## src/rtl/alu4_sched.sv

```systemverilog
// Round-robin scheduler that runs two requesters' W-bit operations through a
// shared 4-bit combinational ALU, one nibble per cycle with carry chaining.
module alu4_sched #(
  parameter int unsigned NIB = 4
) (
  input  logic               clk,
  input  logic               rst,
  input  logic               req0,
  input  logic               req1,
  input  logic [1:0]         op0,
  input  logic [1:0]         op1,
  input  logic [4*NIB-1:0]   a0,
  input  logic [4*NIB-1:0]   b0,
  input  logic [4*NIB-1:0]   a1,
  input  logic [4*NIB-1:0]   b1,
  input  logic               cin0,
  input  logic               cin1,
  output logic               gnt0,
  output logic               gnt1,
  output logic               busy,
  output logic               done,
  output logic               done_id,
  output logic [4*NIB-1:0]   result,
  output logic               cout,
  output logic [3:0]         alu_a,
  output logic [3:0]         alu_b,
  output logic [1:0]         alu_f,
  output logic               alu_cci,
  input  logic [3:0]         alu_d,
  input  logic               alu_co
);

  localparam int unsigned W  = 4 * NIB;
  localparam int unsigned KW = (NIB > 1) ? $clog2(NIB) : 1;

  typedef enum logic [1:0] {IDLE, RUN, DONE} state_t;

  state_t          state;
  logic [KW-1:0]   k;
  logic            last;
  logic            owner;
  logic [1:0]      op_q;
  logic [W-1:0]    a_q;
  logic [W-1:0]    b_q;
  logic            cin_q;
  logic            carry_q;
  logic [W-1:0]    acc;
  logic [W-1:0]    acc_next;
  logic [W-1:0]    res_q;
  logic            cout_q;
  logic            id_q;
  logic            pick1;
  logic            take;
  logic [KW+1:0]   shamt;

  // Grant is combinational so an IDLE-cycle request is accepted in that same
  // cycle; everything downstream of the grant comes from registered state.
  always_comb begin
    pick1 = req1 && (!req0 || !last);
    take  = (state == IDLE) && !rst && (req0 || req1);
  end

  assign gnt0    = take && !pick1;
  assign gnt1    = take && pick1;
  assign busy    = !rst && (take || (state != IDLE));
  assign done    = !rst && (state == DONE);
  assign done_id = !rst && id_q;
  assign result  = rst ? '0 : res_q;
  assign cout    = !rst && cout_q;

  assign shamt = {k, 2'b00};

  always_comb begin
    alu_a   = '0;
    alu_b   = '0;
    alu_f   = '0;
    alu_cci = 1'b0;
    if (!rst && (state == RUN)) begin
      alu_a   = 4'(a_q >> shamt);
      alu_b   = 4'(b_q >> shamt);
      alu_f   = op_q;
      alu_cci = (k == '0) ? cin_q : carry_q;
    end
  end

  // Merge the current ALU nibble into the partially assembled result.
  always_comb begin
    acc_next = (acc & ~(W'(4'hF) << shamt)) | (W'(alu_d) << shamt);
  end

  always_ff @(posedge clk) begin
    if (rst) begin
      state   <= IDLE;
      k       <= '0;
      last    <= 1'b1;
      owner   <= 1'b0;
      op_q    <= '0;
      a_q     <= '0;
      b_q     <= '0;
      cin_q   <= 1'b0;
      carry_q <= 1'b0;
      acc     <= '0;
      res_q   <= '0;
      cout_q  <= 1'b0;
      id_q    <= 1'b0;
    end else begin
      case (state)
        IDLE: begin
          if (take) begin
            owner <= pick1;
            last  <= pick1;
            op_q  <= pick1 ? op1  : op0;
            a_q   <= pick1 ? a1   : a0;
            b_q   <= pick1 ? b1   : b0;
            cin_q <= pick1 ? cin1 : cin0;
            k     <= '0;
            state <= RUN;
          end
        end
        RUN: begin
          acc     <= acc_next;
          carry_q <= alu_co;
          if (k == KW'(NIB - 1)) begin
            res_q  <= acc_next;
            cout_q <= alu_co;
            id_q   <= owner;
            k      <= '0;
            state  <= DONE;
          end else begin
            k <= k + KW'(1);
          end
        end
        DONE:    state <= IDLE;
        default: state <= IDLE;
      endcase
    end
  end

endmodule
```

## config.mk

```make
export PLATFORM = ihp-sg13g2
export DESIGN_NAME = alu4_sched
export DESIGN_NICKNAME = d
export VERILOG_FILES = /design/src/rtl/alu4_sched.sv
export SDC_FILE = /design/constraint.sdc
export NUM_CORES = 1
export LEC_CHECK = 0
export BUFFER_PORTS_ARGS = -buffer_cell sg13g2_buf_2
export CAP_MARGIN = 20
export CORE_UTILIZATION = 55
export CTS_CLUSTER_DIAMETER = 30
export CTS_CLUSTER_SIZE = 6
export DETAILED_ROUTE_END_ITERATION = 6
export HOLD_SLACK_MARGIN = 0.15
export PLACE_DENSITY = 0.85
export SYNTH_ARGS = -nofsm -noshare
export SYNTH_HDL_FRONTEND = slang
export SYNTH_SLANG_ARGS = --single-unit
```

## constraint.sdc

```tcl
create_clock -name clk -period 1.3 [get_ports clk]
set_clock_uncertainty 0.2 [all_clocks]
set_input_delay 0.13 -clock clk [delete_from_list [all_inputs] [get_ports clk]]
set_output_delay 0.13 -clock clk [all_outputs]
set_load 0.01 [all_outputs]
```

==> summary.txt, run 1 <==
Outcome
  • Result of the run: complete, but fails checks
  • Violated checks: max-fanout violations, negative setup slack

Detailed routing
  • Metal4 wire len: between 6000 and 7000 microns
  • Final ANT Viol Nets: 0
  • Detail Route Metal3 WL: roughly 11,000 microns
  • Final WL: approximately 32,000 microns
  • Metal2 WL: between 10,000 and 15,000 microns
  • Average wire per cell in the routed design: between 30 and 40 microns
  • DRC violation count after routing: 0
  • 1st-pass router iterations: 5
  • Vias: between 6,000 and 7,000
  • Via-per-instance ratio: between 7 and 8
  • Count of routing violations after the opening detailed-route iteration: 1,064

Layout
  • Area of the multi-input gates: 3496 sq um
  • Utilization of the core after routing: 0.9166
  • Layout fillers: between 300 and 400
  • Antenna diode count: 0
  • Area grow syn2layout: 59.76%
  • Share of post-route cells with drive strength above 1: 0.2345
  • Final non-filler cell total: 904
  • Net count reported at finish: just under 1,000
  • Sequential cell area in the final layout: about 3500 sq um

Global routing
  • First-pass GRT wire length: about 43,000 microns
  • Pin count of the biggest net entering global routing: 17
  • GRT Util Overall: 0.1586
  • GRT Residual Overflow: 0
  • Antenna violations before repair: 0
  • Vias in the first global route: between 5,000 and 6,000

Worst setup path
  • Largest stage delay, worst path: 0.24 ns
  • Worst path required time: 0.97 ns
  • Critical Path Source Type: flop
  • Maximum fanout encountered on the critical timing path: 4
  • Reg2reg start: state[0]$_SDFFE_PP0P_
  • Worst endpoint data arrival time: between 1 and 1.5 ns
  • Crit Path Category: flop to primary output
  • Capturing element type of the critical path: primary output
  • Cell with the largest stage delay on the worst path: sg13g2_dfrbpq_2
  • Crit-path cells: buf_8 > mux4_1 > and2_1 > buf_2
  • Crit path from: k[0]$_SDFFE_PP0P_

Power and ir drop
  • Total power divided by cell area: around 470 nW/um^2
  • Leakage: between 200 and 250 nW
  • Highest ir drop seen on vdd: 8.331 mV
  • Post-route total power: around 6.1 mW

Timing
  • Number of failing setup endpoints in the final timing report: 31
  • Highest achievable clock rate: 0.6935 GHz
  • Time the final worst path needs with I/O delays and setup: 1.442 ns
  • Number of max-fanout violations in the final report: 1
  • Max-slew violation count: 0
  • Transition at the pin with the smallest max-transition slack: 0.2573 ns
  • Setup repair after global routing missed its margin: yes
  • TNS Setup: -2.258 ns
  • Worst path setup slack after routing: -0.1419 ns
  • Endpoints failing hold: 0
  • Slew Limit Headroom: 0.8974
  • Ratio of final minimum period to clock period: 1.109

Clocking
  • TritonCTS clock tree: built
  • Inserted Clock Buffers: 17
  • Clock Root Buffer: sg13g2_buf_4
  • Clock-pin slew reported for the worst setup and hold paths after clock tree synthesis: 0.04 ns
  • CTS H-tree lvls: 4
  • Total number of clock tree sinks: between 70 and 80
  • Clock insertion delay at the later pin of the skew report: roughly 0.34 ns
  • Clock buffer depth: 2

Placed design
  • Buffers on Ports: around 110
  • Final weighted congestion in routability-driven placement: 0.5676
  • HPWL after detailed placement: around 15,000 microns
  • Placed cell count: about 700
  • Pre-CTS worst setup slack: between 0.01 and 0.015 ns

Floorplan
  • Standard cell core area: roughly 14,000 sq um
  • Vertical die dimension: between 150 and 200 microns
  • Number of primary I/O pins: roughly 110
  • Initial core utilization: 0.5738
  • Well-Tap Cells: 0
  • Full die area: between 20,000 and 25,000 sq um
  • Die boundary width: about 160 microns
  • Rows: 31

Worst hold path
  • Hold WC Path Type: input pin to flop
  • Launch instance of the worst min-delay path: req0

Yosys
  • Number of warning messages in the yosys log: 1
  • Post-Synthesis Cell Area: a little over 8000 sq um
  • Instance count of the mapped netlist: 480
  • Synth Area per Inst: 17.01 sq um
  • Number of distinct standard cells referenced by the synthesized netlist: 28
  • Seq cells post-synth: 72
  • Seq/Total Area, Yosys: 0.4320

Run
  • Reported max-cap violation count: 0
[worst max-delay path: cells and delay by family (launching register included)]
kind | cells | cell delay (ns)
buf+inv | 2 | 0.20
simple gates | 1 | 0.09
mux | 1 | 0.23
flops | 1 | 0.24
[cell families (layout without fill, tap and decap cells)]
group,count (synthesis),in the layout,synth area share
simple gates,125,125,0.1416
buf+inv,99,452,0.1453
flops,72,72,0.4320
mux,9,9,0.03956
other cells,1,72,0.0008889
compound gates,174,174,0.2407
[repair_timing]
item / in CTS / in global routing
resized for setup: 18 / 64
setup endpoints to repair: 14 / 79
pin swaps: 9 / 39
endpoints found under the hold margin: 72 / 22
setup buffers: 17 / 18
hold buffers: 149 / 5
[registers in the layout, indices dropped and copies added, names as in the netlist]
register  count
cin_q         1
last          1
id_q          1
carry_q       1
k             2
state         2
owner         1
res_q        16
cout_q        1
a_q          16
acc          12
b_q          16
op_q          2
[cell usage in the layout (no fill, tap or decap), types with 3 or more instances in the layout]
cell type and instances:
sg13g2_dlygate4sd3_1 143, sg13g2_buf_2 140, sg13g2_tiehi 72, sg13g2_buf_1 72, sg13g2_a221oi_1 71, sg13g2_o21ai_1 69, sg13g2_dfrbpq_1 67, sg13g2_inv_1 45
sg13g2_and2_1 44, sg13g2_buf_8 38, sg13g2_a21oi_1 33, sg13g2_nand3_1 31, sg13g2_nor2b_1 19, sg13g2_mux4_1 8, sg13g2_buf_4 6, sg13g2_dlygate4sd2_1 5
sg13g2_dfrbpq_2 5, sg13g2_nor2_2 4, sg13g2_nor3_2 4, sg13g2_nand2_1 4, sg13g2_and2_2 3, sg13g2_nand2_2 3, sg13g2_nor2b_2 3, sg13g2_nand2b_1 3
[stage by stage]
step | instance area [sq um] | hold slack [ns]
2_1_floorplan | 8680 | 0.03576
3_3_place_gp | 9546 | 0.08662
3_5_place_dp | 9546 | 0.09094
4_1_cts | 12620 | 0.1082
5_1_grt | 13040 | 0.04323
6_report | 13040 | 0.07007
[power by group]
part,switching [mW],total [mW],internal (mW)
logic,0.604,1.23,0.628
registers,0.0650,3.22,3.16
clock network,0.704,1.65,0.947
[final cells by class]
cell class	instances	share of cell area
Multi-Input combinational cell	308	0.2680
Timing Repair Buffer	388	0.3708
Sequential cell	72	0.2711
Inverter	39	0.01655
Tie cell	72	0.04006
Clock buffer	17	0.03005
Clock inverter	8	0.003338
[worst paths after layout]
kind	cells past startpoint	end	slack, ns
min reg2reg	2	a_q[7]$_SDFFE_PP0P_	0.12
max	4	alu_b[3]	-0.14
min	4	a_q[1]$_SDFFE_PP0P_	0.07
max reg2reg	8	b_q[12]$_SDFFE_PP0P_	-0.12
[metal layers]
layer,share of wire,vias up,track usage
Metal2,0.44,2989,0.4356
Metal5,0.0033,-,0
Metal1,-,2588,-
Metal3,0.35,840,0.1902
Metal4,0.20,35,0.04191
[Yosys cell counts (all sizes together)]
master	n	share of area
dfrbpq	72	0.43
nand2	7	0.0067
mux4	8	0.037
inv	39	0.026
nor3	5	0.0064
nand3b	1	0.0016
and2	47	0.052
tiehi	1	0.00089
o21ai	69	0.077
mux2	1	0.0022
a221oi	71	0.13
buf	60	0.12
nand2b	5	0.0062
or3	1	0.0016
or2	2	0.0022
a21oi	34	0.038
nand3	31	0.034
nor2b	22	0.025
nor2	4	0.0053
No activity file was read; power rests on OpenSTA's default activity.
==> inputs of run 2 (changes only) <==
==> constraint.sdc (replaced) <==
create_clock -name clk -period 1.3 [get_ports clk]
set_clock_uncertainty 0.2 [all_clocks]
set_input_delay 0.065 -clock clk [delete_from_list [all_inputs] [get_ports clk]]
set_output_delay 0.065 -clock clk [all_outputs]
set_load 0.01 [all_outputs]
==> run 2 against run 1 <==
The run still ends with max-fanout violations, negative setup slack unresolved; power is 0.18% higher; first-iteration DRC count fell by 17%; global-route usage down 1.0 points; die area unchanged; routed wire length increased by 2.1%; sequential share of layout area shrank 0.24 points; maximum frequency decreased by 1.5%; flip-flop and latch count is the same; hold slack better by 0.029 ns.
==> summary.txt, run 2 (synthesis gave the netlist of run 1 again) <==
Worst setup path
  • Reg2reg start: state[1]$_SDFFE_PP0P_
  • Worst path required time: 1.03 ns (+0.06 ns)
  • Worst endpoint data arrival time: 1.20 ns (+0.09 ns)
  • Crit Path Category: input pin to primary output
  • Critical Path Source Type: input pin
  • Crit path from: req0
  • Capturing element type of the critical path: primary output
  • R2R Setup Slk: -0.08 ns (+0.04 ns)
  • Maximum fanout encountered on the critical timing path: 5 (+1)

Placed design
  • Placed cell count: 687 (-1.7%)
  • HPWL after detailed placement: 13,980 microns (-5.5%)
  • Buffers on Ports: 111 (unchanged)
  • Final weighted congestion in routability-driven placement: 0.5691 (+0.26%)
  • Cell area after placement: 9477 sq um (-0.72%)
  • Pre-CTS worst setup slack: 0.07679 ns (+0.06559 ns)

Floorplan
  • Vertical die dimension: 156.8 microns (unchanged)
  • Rows: 31 (unchanged)
  • Die boundary width: 156.8 microns (unchanged)
  • Initial core utilization: 0.5738 (unchanged)
  • Standard cell core area: 14,230 sq um (unchanged)
  • Full die area: 24,600 sq um (unchanged)
  • Number of primary I/O pins: 112 (unchanged)
  • Well-Tap Cells: 0 (unchanged)

Power and ir drop
  • Total power divided by cell area: 465.2 nW/um^2 (-0.65%)
  • Switching share of total power: 0.2254 (+0.0005318)
  • Sequential group share of total power: 0.528 (about the same)
  • Sw power: 1.379 mW (+0.42%)
  • Internal power component: 4.740 mW (+0.11%)
  • Leakage: 237.4 nW (-0.31%)
  • Highest ir drop seen on vdd: 11.88 mV (+43%)
  • Fraction of power consumed by the clock network: 0.269 (about the same)
  • Power share of the combinational group: 0.203 (about the same)

Worst hold path
  • Launch instance of the worst min-delay path: req1
  • Hold WC Path Type: input pin to flop

Layout
  • Most frequent cells in the layout: 170 x sg13g2_dlygate4sd3_1, 129 x sg13g2_buf_2, 72 x sg13g2_tiehi
  • Net count reported at finish: 979 (+0.20%)
  • Final non-filler cell total: 906 (+0.22%)
  • Share of post-route cells with drive strength above 1: 0.2219 (-0.01266)
  • Area grow syn2layout: 61.09%
  • Area of all placed cells without fillers: 13,150 sq um (+0.83%)
  • Most common library cell in the layout ignoring fill and taps: sg13g2_dlygate4sd3_1
  • Antenna diode count: 0 (unchanged)
  • Layout fillers: 278 (-11%)
  • Largest regs: a_q (16), b_q (16), res_q (16)

Timing
  • Endpoints failing hold: 0 (unchanged)
  • Worst path setup slack after routing: -0.1638 ns (-0.02195 ns)
  • Setup repair after global routing missed its margin: yes
  • Transition at the pin with the smallest max-transition slack: 0.2670 ns (+0.009662 ns)
  • Slew Limit Headroom: 0.8935 (-0.003853)
  • Number of max-fanout violations in the final report: 1 (unchanged)
  • Max-slew violation count: 0 (unchanged)
  • Ratio of final minimum period to clock period: 1.126 (+0.01688)
  • Number of failing setup endpoints in the final timing report: 40 (+29%)
  • Time the final worst path needs with I/O delays and setup: 1.464 ns (+0.02195 ns)
  • Highest achievable clock rate: 0.6831 GHz (-1.5%)

Detailed routing
  • Final ANT Viol Nets: 0 (unchanged)
  • Vias: 6,360 (-1.4%)
  • Average wire per cell in the routed design: 36.54 microns (+1.9%)
  • Count of routing violations after the opening detailed-route iteration: 886 (-17%)
  • Via-per-instance ratio: 7.020 (-1.6%)
  • 1st-pass router iterations: 5 (unchanged)
  • DRC violation count after routing: 0 (unchanged)
  • Final WL: 33,110 microns (+2.1%)

Global routing
  • Gr busiest metal: Metal2
  • GRT Metal3 Usage: 0.1756 (-0.01459)
  • Vias in the first global route: 5,541 (-2.6%)
  • Metal2 demand-to-capacity share in global routing: 0.4071 (-0.02856)
  • Metal4 Usage GRT: 0.04358 (+0.001669)
  • First-pass GRT wire length: 40,200 microns (-5.8%)
  • GRT Util Overall: 0.1486 (-0.01003)
  • Pin count of the biggest net entering global routing: 17 (unchanged)
  • Antenna violations before repair: 0 (unchanged)
  • GRT Residual Overflow: 0 (unchanged)

Clocking
  • Clock buffer depth: 2 (unchanged)
  • Inserted Clock Buffers: 17 (unchanged)
  • Clock insertion delay at the later pin of the skew report: 0.34 ns (about the same)
  • Total number of clock tree sinks: 72 (unchanged)
  • Clock-pin slew reported for the worst setup and hold paths after clock tree synthesis: 0.03 ns (about the same)
  • CTS H-tree lvls: 4 (unchanged)
  • TritonCTS clock tree: built
  • Clock Root Buffer: sg13g2_buf_4

Run
  • Reported max-cap violation count: 0 (unchanged)

Outcome
  • Violated checks: max-fanout violations, negative setup slack
  • Result of the run: complete, but fails checks
## run 2: cell types whose count changed in the layout (fill, tap and decap cells not counted), sizes merged
cell and change:
dlygate4sd2 -5, buf -20, dlygate4sd3 +27
## run 2: path summary, 6_finish.rpt
check                     endpoint  cells after the start
min           a_q[12]$_SDFFE_PP0P_                      4
max                           gnt0                      7
max reg2reg    b_q[3]$_SDFFE_PP0P_                      6
min reg2reg  res_q[4]$_SDFFE_PP0P_                      2
## run 2: stage by stage
stage	power [mW]	hold WS (ns)	TNS, ns	util
6_report	6.119	0.09928	-2.049	0.9243
5_1_grt	6.262	0.09245	-4.153	0.9243
4_1_cts	5.720	-0.1398	-0.1244	0.8768
3_5_place_dp	3.911	0.05320	0	0.6659
3_3_place_gp	3.887	0.05370	0	0.6659
2_1_floorplan	3.775	-0.02924	0	-
## run 2: area by class of cell
type | count | area (sq um) | area share
inverters | 39 | 215.9 | 0.01642
clock buffers | 17 | 391.9 | 0.02980
multi-input cells | 308 | 3491 | 0.2654
tie cells | 72 | 522.5 | 0.03973
repair buffers | 390 | 4953 | 0.3766
clock inverters | 8 | 43.55 | 0.003311
flip-flops and latches | 72 | 3534 | 0.2687
## run 2: per-layer routing
layer / wire [microns] / up-vias / share of wire
Metal4: 7362 / 47 / 0.22
Metal2: 14710 / 2931 / 0.44
Metal3: 10840 / 793 / 0.33
Metal5: 193 / - / 0.0058
Metal1: - / 2589 / -
## run 2: what timing repair did
item                                   4_1_cts  5_1_grt
hold buffers                               147       28
pin swaps                                   10       23
endpoints found under the hold margin       72       51
setup buffers                               13       12
setup endpoints to repair                   13       72
gates resized for setup                     15       48
## run 2: power groups by stage
stage	sequential, mW	combinational (mW)	clock (mW)
after detailed placement	3.24	0.673	0
after floorplan	3.22	0.559	0
after CTS	3.21	0.943	1.57
after global routing	3.23	1.29	1.74
final	3.23	1.24	1.65
after global placement	3.23	0.654	0
## run 2: worst max-delay path: stages
cell	delay, ns
sg13g2_buf_2	0.05
sg13g2_dlygate4sd3_1	0.44
sg13g2_nor2_2	0.06
sg13g2_buf_1	0.16
sg13g2_nor3_2	0.16
sg13g2_and2_1	0.15
sg13g2_buf_2	0.11
==> inputs of run 3 (changes only) <==
--- a/config.mk
+++ b/config.mk
@@ -7,12 +7,12 @@
 export LEC_CHECK = 0
 export BUFFER_PORTS_ARGS = -buffer_cell sg13g2_buf_2
 export CAP_MARGIN = 20
-export CORE_UTILIZATION = 55
+export CORE_UTILIZATION = 50
 export CTS_CLUSTER_DIAMETER = 30
 export CTS_CLUSTER_SIZE = 6
 export DETAILED_ROUTE_END_ITERATION = 6
 export HOLD_SLACK_MARGIN = 0.15
-export PLACE_DENSITY = 0.85
+export PLACE_DENSITY = 0.81
 export SYNTH_ARGS = -nofsm -noshare
 export SYNTH_HDL_FRONTEND = slang
 export SYNTH_SLANG_ARGS = --single-unit
==> constraint.sdc (replaced) <==
create_clock -name clk -period 1.2 [get_ports clk]
set_clock_uncertainty 0.2 [all_clocks]
set_input_delay 0.06 -clock clk [delete_from_list [all_inputs] [get_ports clk]]
set_output_delay 0.06 -clock clk [all_outputs]
set_load 0.01 [all_outputs]
==> run 3 against run 2 <==
The run ends with negative hold slack, max-fanout violations, negative setup slack unresolved; sequential share of layout area is 0.82 points lower; combinational power is 13% higher; cell count is 0.22% higher; cell area is 3.1% higher; utilization is 6.9 points lower; power is 8.6% higher; count of clock-buffer cells in the layout stayed put; routed wire length is 11% lower; clock power is 7% higher; non-clock buffer count is 2 higher; critical path depth is 2 lower; global-route usage is 1.8 points lower; critical path type is now flop to primary output; critical endpoint is now alu_a[3]; largest power group unchanged.
==> summary.txt, run 3 (synthesis gave the netlist of run 1 again) <==
Clocking
  • Clock buffer depth: 2 (unchanged)
  • Clock-pin slew reported for the worst setup and hold paths after clock tree synthesis: 0.03 ns (about the same)
  • CTS H-tree lvls: 4 (unchanged)
  • Clock insertion delay at the later pin of the skew report: 0.34 ns (about the same)
  • Inserted Clock Buffers: 17 (unchanged)
  • Clock Root Buffer: sg13g2_buf_4
  • Total number of clock tree sinks: 72 (unchanged)
  • TritonCTS clock tree: built

Worst setup path
  • Largest delay share family, worst path: simple AND/OR/NAND/NOR gates
  • Critical Path Source Type: flop
  • Maximum fanout encountered on the critical timing path: 4 (-1)
  • Worst path required time: 0.94 ns (-0.09 ns)
  • Worst endpoint data arrival time: 1.14 ns (-0.06 ns)
  • Most prevalent standard cell on the critical path: sg13g2_buf_2
  • R2R Setup Slk: -0.19 ns (-0.11 ns)
  • Crit Path Category: flop to primary output
  • Crit-path cells: nand2b_2 > nor2_2 > buf_2 > and2_1 > buf_2
  • Largest stage delay, worst path: 0.21 ns (-0.23 ns)
  • Capturing element type of the critical path: primary output
  • Cell with the largest stage delay on the worst path: sg13g2_dfrbpq_2
  • Number of buffers and inverters on the critical path: 2 (-2)

Timing
  • Transition at the pin with the smallest max-transition slack: 0.2924 ns (+0.02544 ns)
  • Endpoints failing hold: 3 (+3)
  • Final-layout worst hold slack: -0.1846 ns (-0.2839 ns)
  • Worst path setup slack after routing: -0.1998 ns (-0.03601 ns)
  • Number of failing setup endpoints in the final timing report: 51 (+28%)
  • Time the final worst path needs with I/O delays and setup: 1.400 ns
  • Ratio of final minimum period to clock period: 1.167
  • Slew Limit Headroom: 0.8834 (-0.01015)
  • Max-slew violation count: 0 (unchanged)
  • Number of max-fanout violations in the final report: 1 (unchanged)
  • TNS Setup: -4.454 ns (-2.406 ns)
  • Setup repair after global routing missed its margin: yes
  • Highest achievable clock rate: 0.7144 GHz

Detailed routing
  • Via-per-instance ratio: 6.699 (-4.6%)
  • Final WL: 29,590 microns (-11%)
  • Detail Route Metal3 WL: 10,120 microns (-6.6%)
  • Final ANT Viol Nets: 0 (unchanged)
  • Metal4 wire len: 5229 microns (-29%)
  • DRC violation count after routing: 0 (unchanged)
  • 1st-pass router iterations: 5 (unchanged)
  • Average wire per cell in the routed design: 32.59 microns (-11%)
  • Count of routing violations after the opening detailed-route iteration: 724 (-18%)
  • Vias: 6,083 (-4.4%)
  • Metal2 WL: 14,180 microns (-3.7%)
  • Top layer reached by signal wires: Metal5

Power and ir drop
  • Leakage: 317.7 nW (+34%)
  • Post-route total power: 6.645 mW (+8.6%)
  • Total power divided by cell area: 489.9 nW/um^2 (+5.3%)
  • Highest ir drop seen on vdd: 4.573 mV (-62%)

Floorplan
  • Well-Tap Cells: 0 (unchanged)
  • Die boundary width: 162.8 microns (+3.8%)
  • Vertical die dimension: 162.8 microns (+3.8%)
  • Standard cell core area: 15,870 sq um (+12%)
  • Number of primary I/O pins: 112 (unchanged)
  • Initial core utilization: 0.5146 (-0.05918)
  • Full die area: 26,500 sq um (+7.7%)
  • Rows: 33 (+6.5%)

Run
  • Reported max-cap violation count: 0 (unchanged)

Global routing
  • First-pass GRT wire length: 38,290 microns (-4.8%)
  • Vias in the first global route: 5,249 (-5.3%)
  • GRT Util Overall: 0.1308 (-0.01783)
  • Antenna violations before repair: 0 (unchanged)
  • GRT Residual Overflow: 0 (unchanged)
  • Pin count of the biggest net entering global routing: 17 (unchanged)

Layout
  • Final non-filler cell total: 908 (+0.22%)
  • Largest regs: a_q (16), b_q (16), res_q (16)
  • Most common library cell in the layout ignoring fill and taps: sg13g2_dlygate4sd3_1
  • Antenna diode count: 0 (unchanged)
  • Area grow syn2layout: 66.13%
  • Share of post-route cells with drive strength above 1: 0.2445 (+0.02264)
  • Most frequent cells in the layout: 163 x sg13g2_dlygate4sd3_1, 137 x sg13g2_buf_2, 72 x sg13g2_tiehi
  • Layout fillers: 424 (+53%)
  • Net count reported at finish: 981 (+0.20%)

Outcome
  • Result of the run: complete, but fails checks
  • Violated checks: negative hold slack, max-fanout violations, negative setup slack

Placed design
  • Buffers on Ports: 111 (unchanged)
  • Placed cell count: 693 (+0.87%)
  • HPWL after detailed placement: 14,310 microns (+2.3%)
  • Final weighted congestion in routability-driven placement: 0.5552 (-2.4%)

Worst hold path
  • Hold WC Path Type: input pin to flop
run 3: changes by cell type in the layout (fill, tap and decap cells not counted), sizes merged:
| cell | change |
|---|---|
| buf | +8 |
| dlygate4sd2 | +1 |
| dlygate4sd3 | -7 |
run 3: cell type report:
class,count,area (sq um),area share
inverters,39,217.7,0.01605
flip-flops and latches,72,3534,0.2606
multi-input cells,308,3495,0.2576
repair buffers,392,5360,0.3951
clock buffers,17,391.9,0.02889
tie cells,72,522.5,0.03852
clock inverters,8,43.55,0.003210
run 3: layer usage:
| layer | vias up | global-route usage |
|---|---|---|
| Metal5 | - | 0 |
| Metal3 | 621 | 0.1553 |
| Metal4 | 12 | 0.03088 |
| Metal2 | 2848 | 0.3662 |
| Metal1 | 2602 | - |
run 3: per-stage QoR:
stage                     worst slack (ns)    util  instance area, sq um
after global placement             0.07820  0.6099                  9678
after floorplan                     0.1717       -                  8680
after detailed placement          0.007902  0.6099                  9678
final                              -0.1998  0.8549                 13560
after global routing               -0.2703  0.8549                 13560
after CTS                          -0.1619  0.7950                 12610
run 3: what timing repair did:
item / CTS / global route
setup endpoints to repair: 13 / 87
endpoints found under the hold margin: 72 / 57
pin swaps: 5 / 60
hold buffers: 147 / 25
setup buffers: 10 / 20
resized for setup: 7 / 79
run 3: worst paths after layout:
path | cells past startpoint | start | endpoint
setup / recovery | 5 | state[1]$_SDFFE_PP0P_ | alu_a[3]
hold / removal | 3 | req1 | owner$_SDFFE_PP0P_
setup reg to reg | 6 | state[1]$_SDFFE_PP0P_ | op_q[1]$_SDFFE_PP0P_
hold reg to reg | 2 | b_q[11]$_SDFFE_PP0P_ | b_q[11]$_SDFFE_PP0P_
run 3: power by group:
part | total (mW) | internal (mW) | switching (mW)
clock network | 1.76 | 1.03 | 0.731
logic | 1.40 | 0.775 | 0.624
registers | 3.49 | 3.42 | 0.0661
run 3: tightest hold or removal path, cell delays in order:
cell,delay [ns]
sg13g2_buf_2,0.12
sg13g2_nand3_1,0.08
sg13g2_a21oi_1,0.06
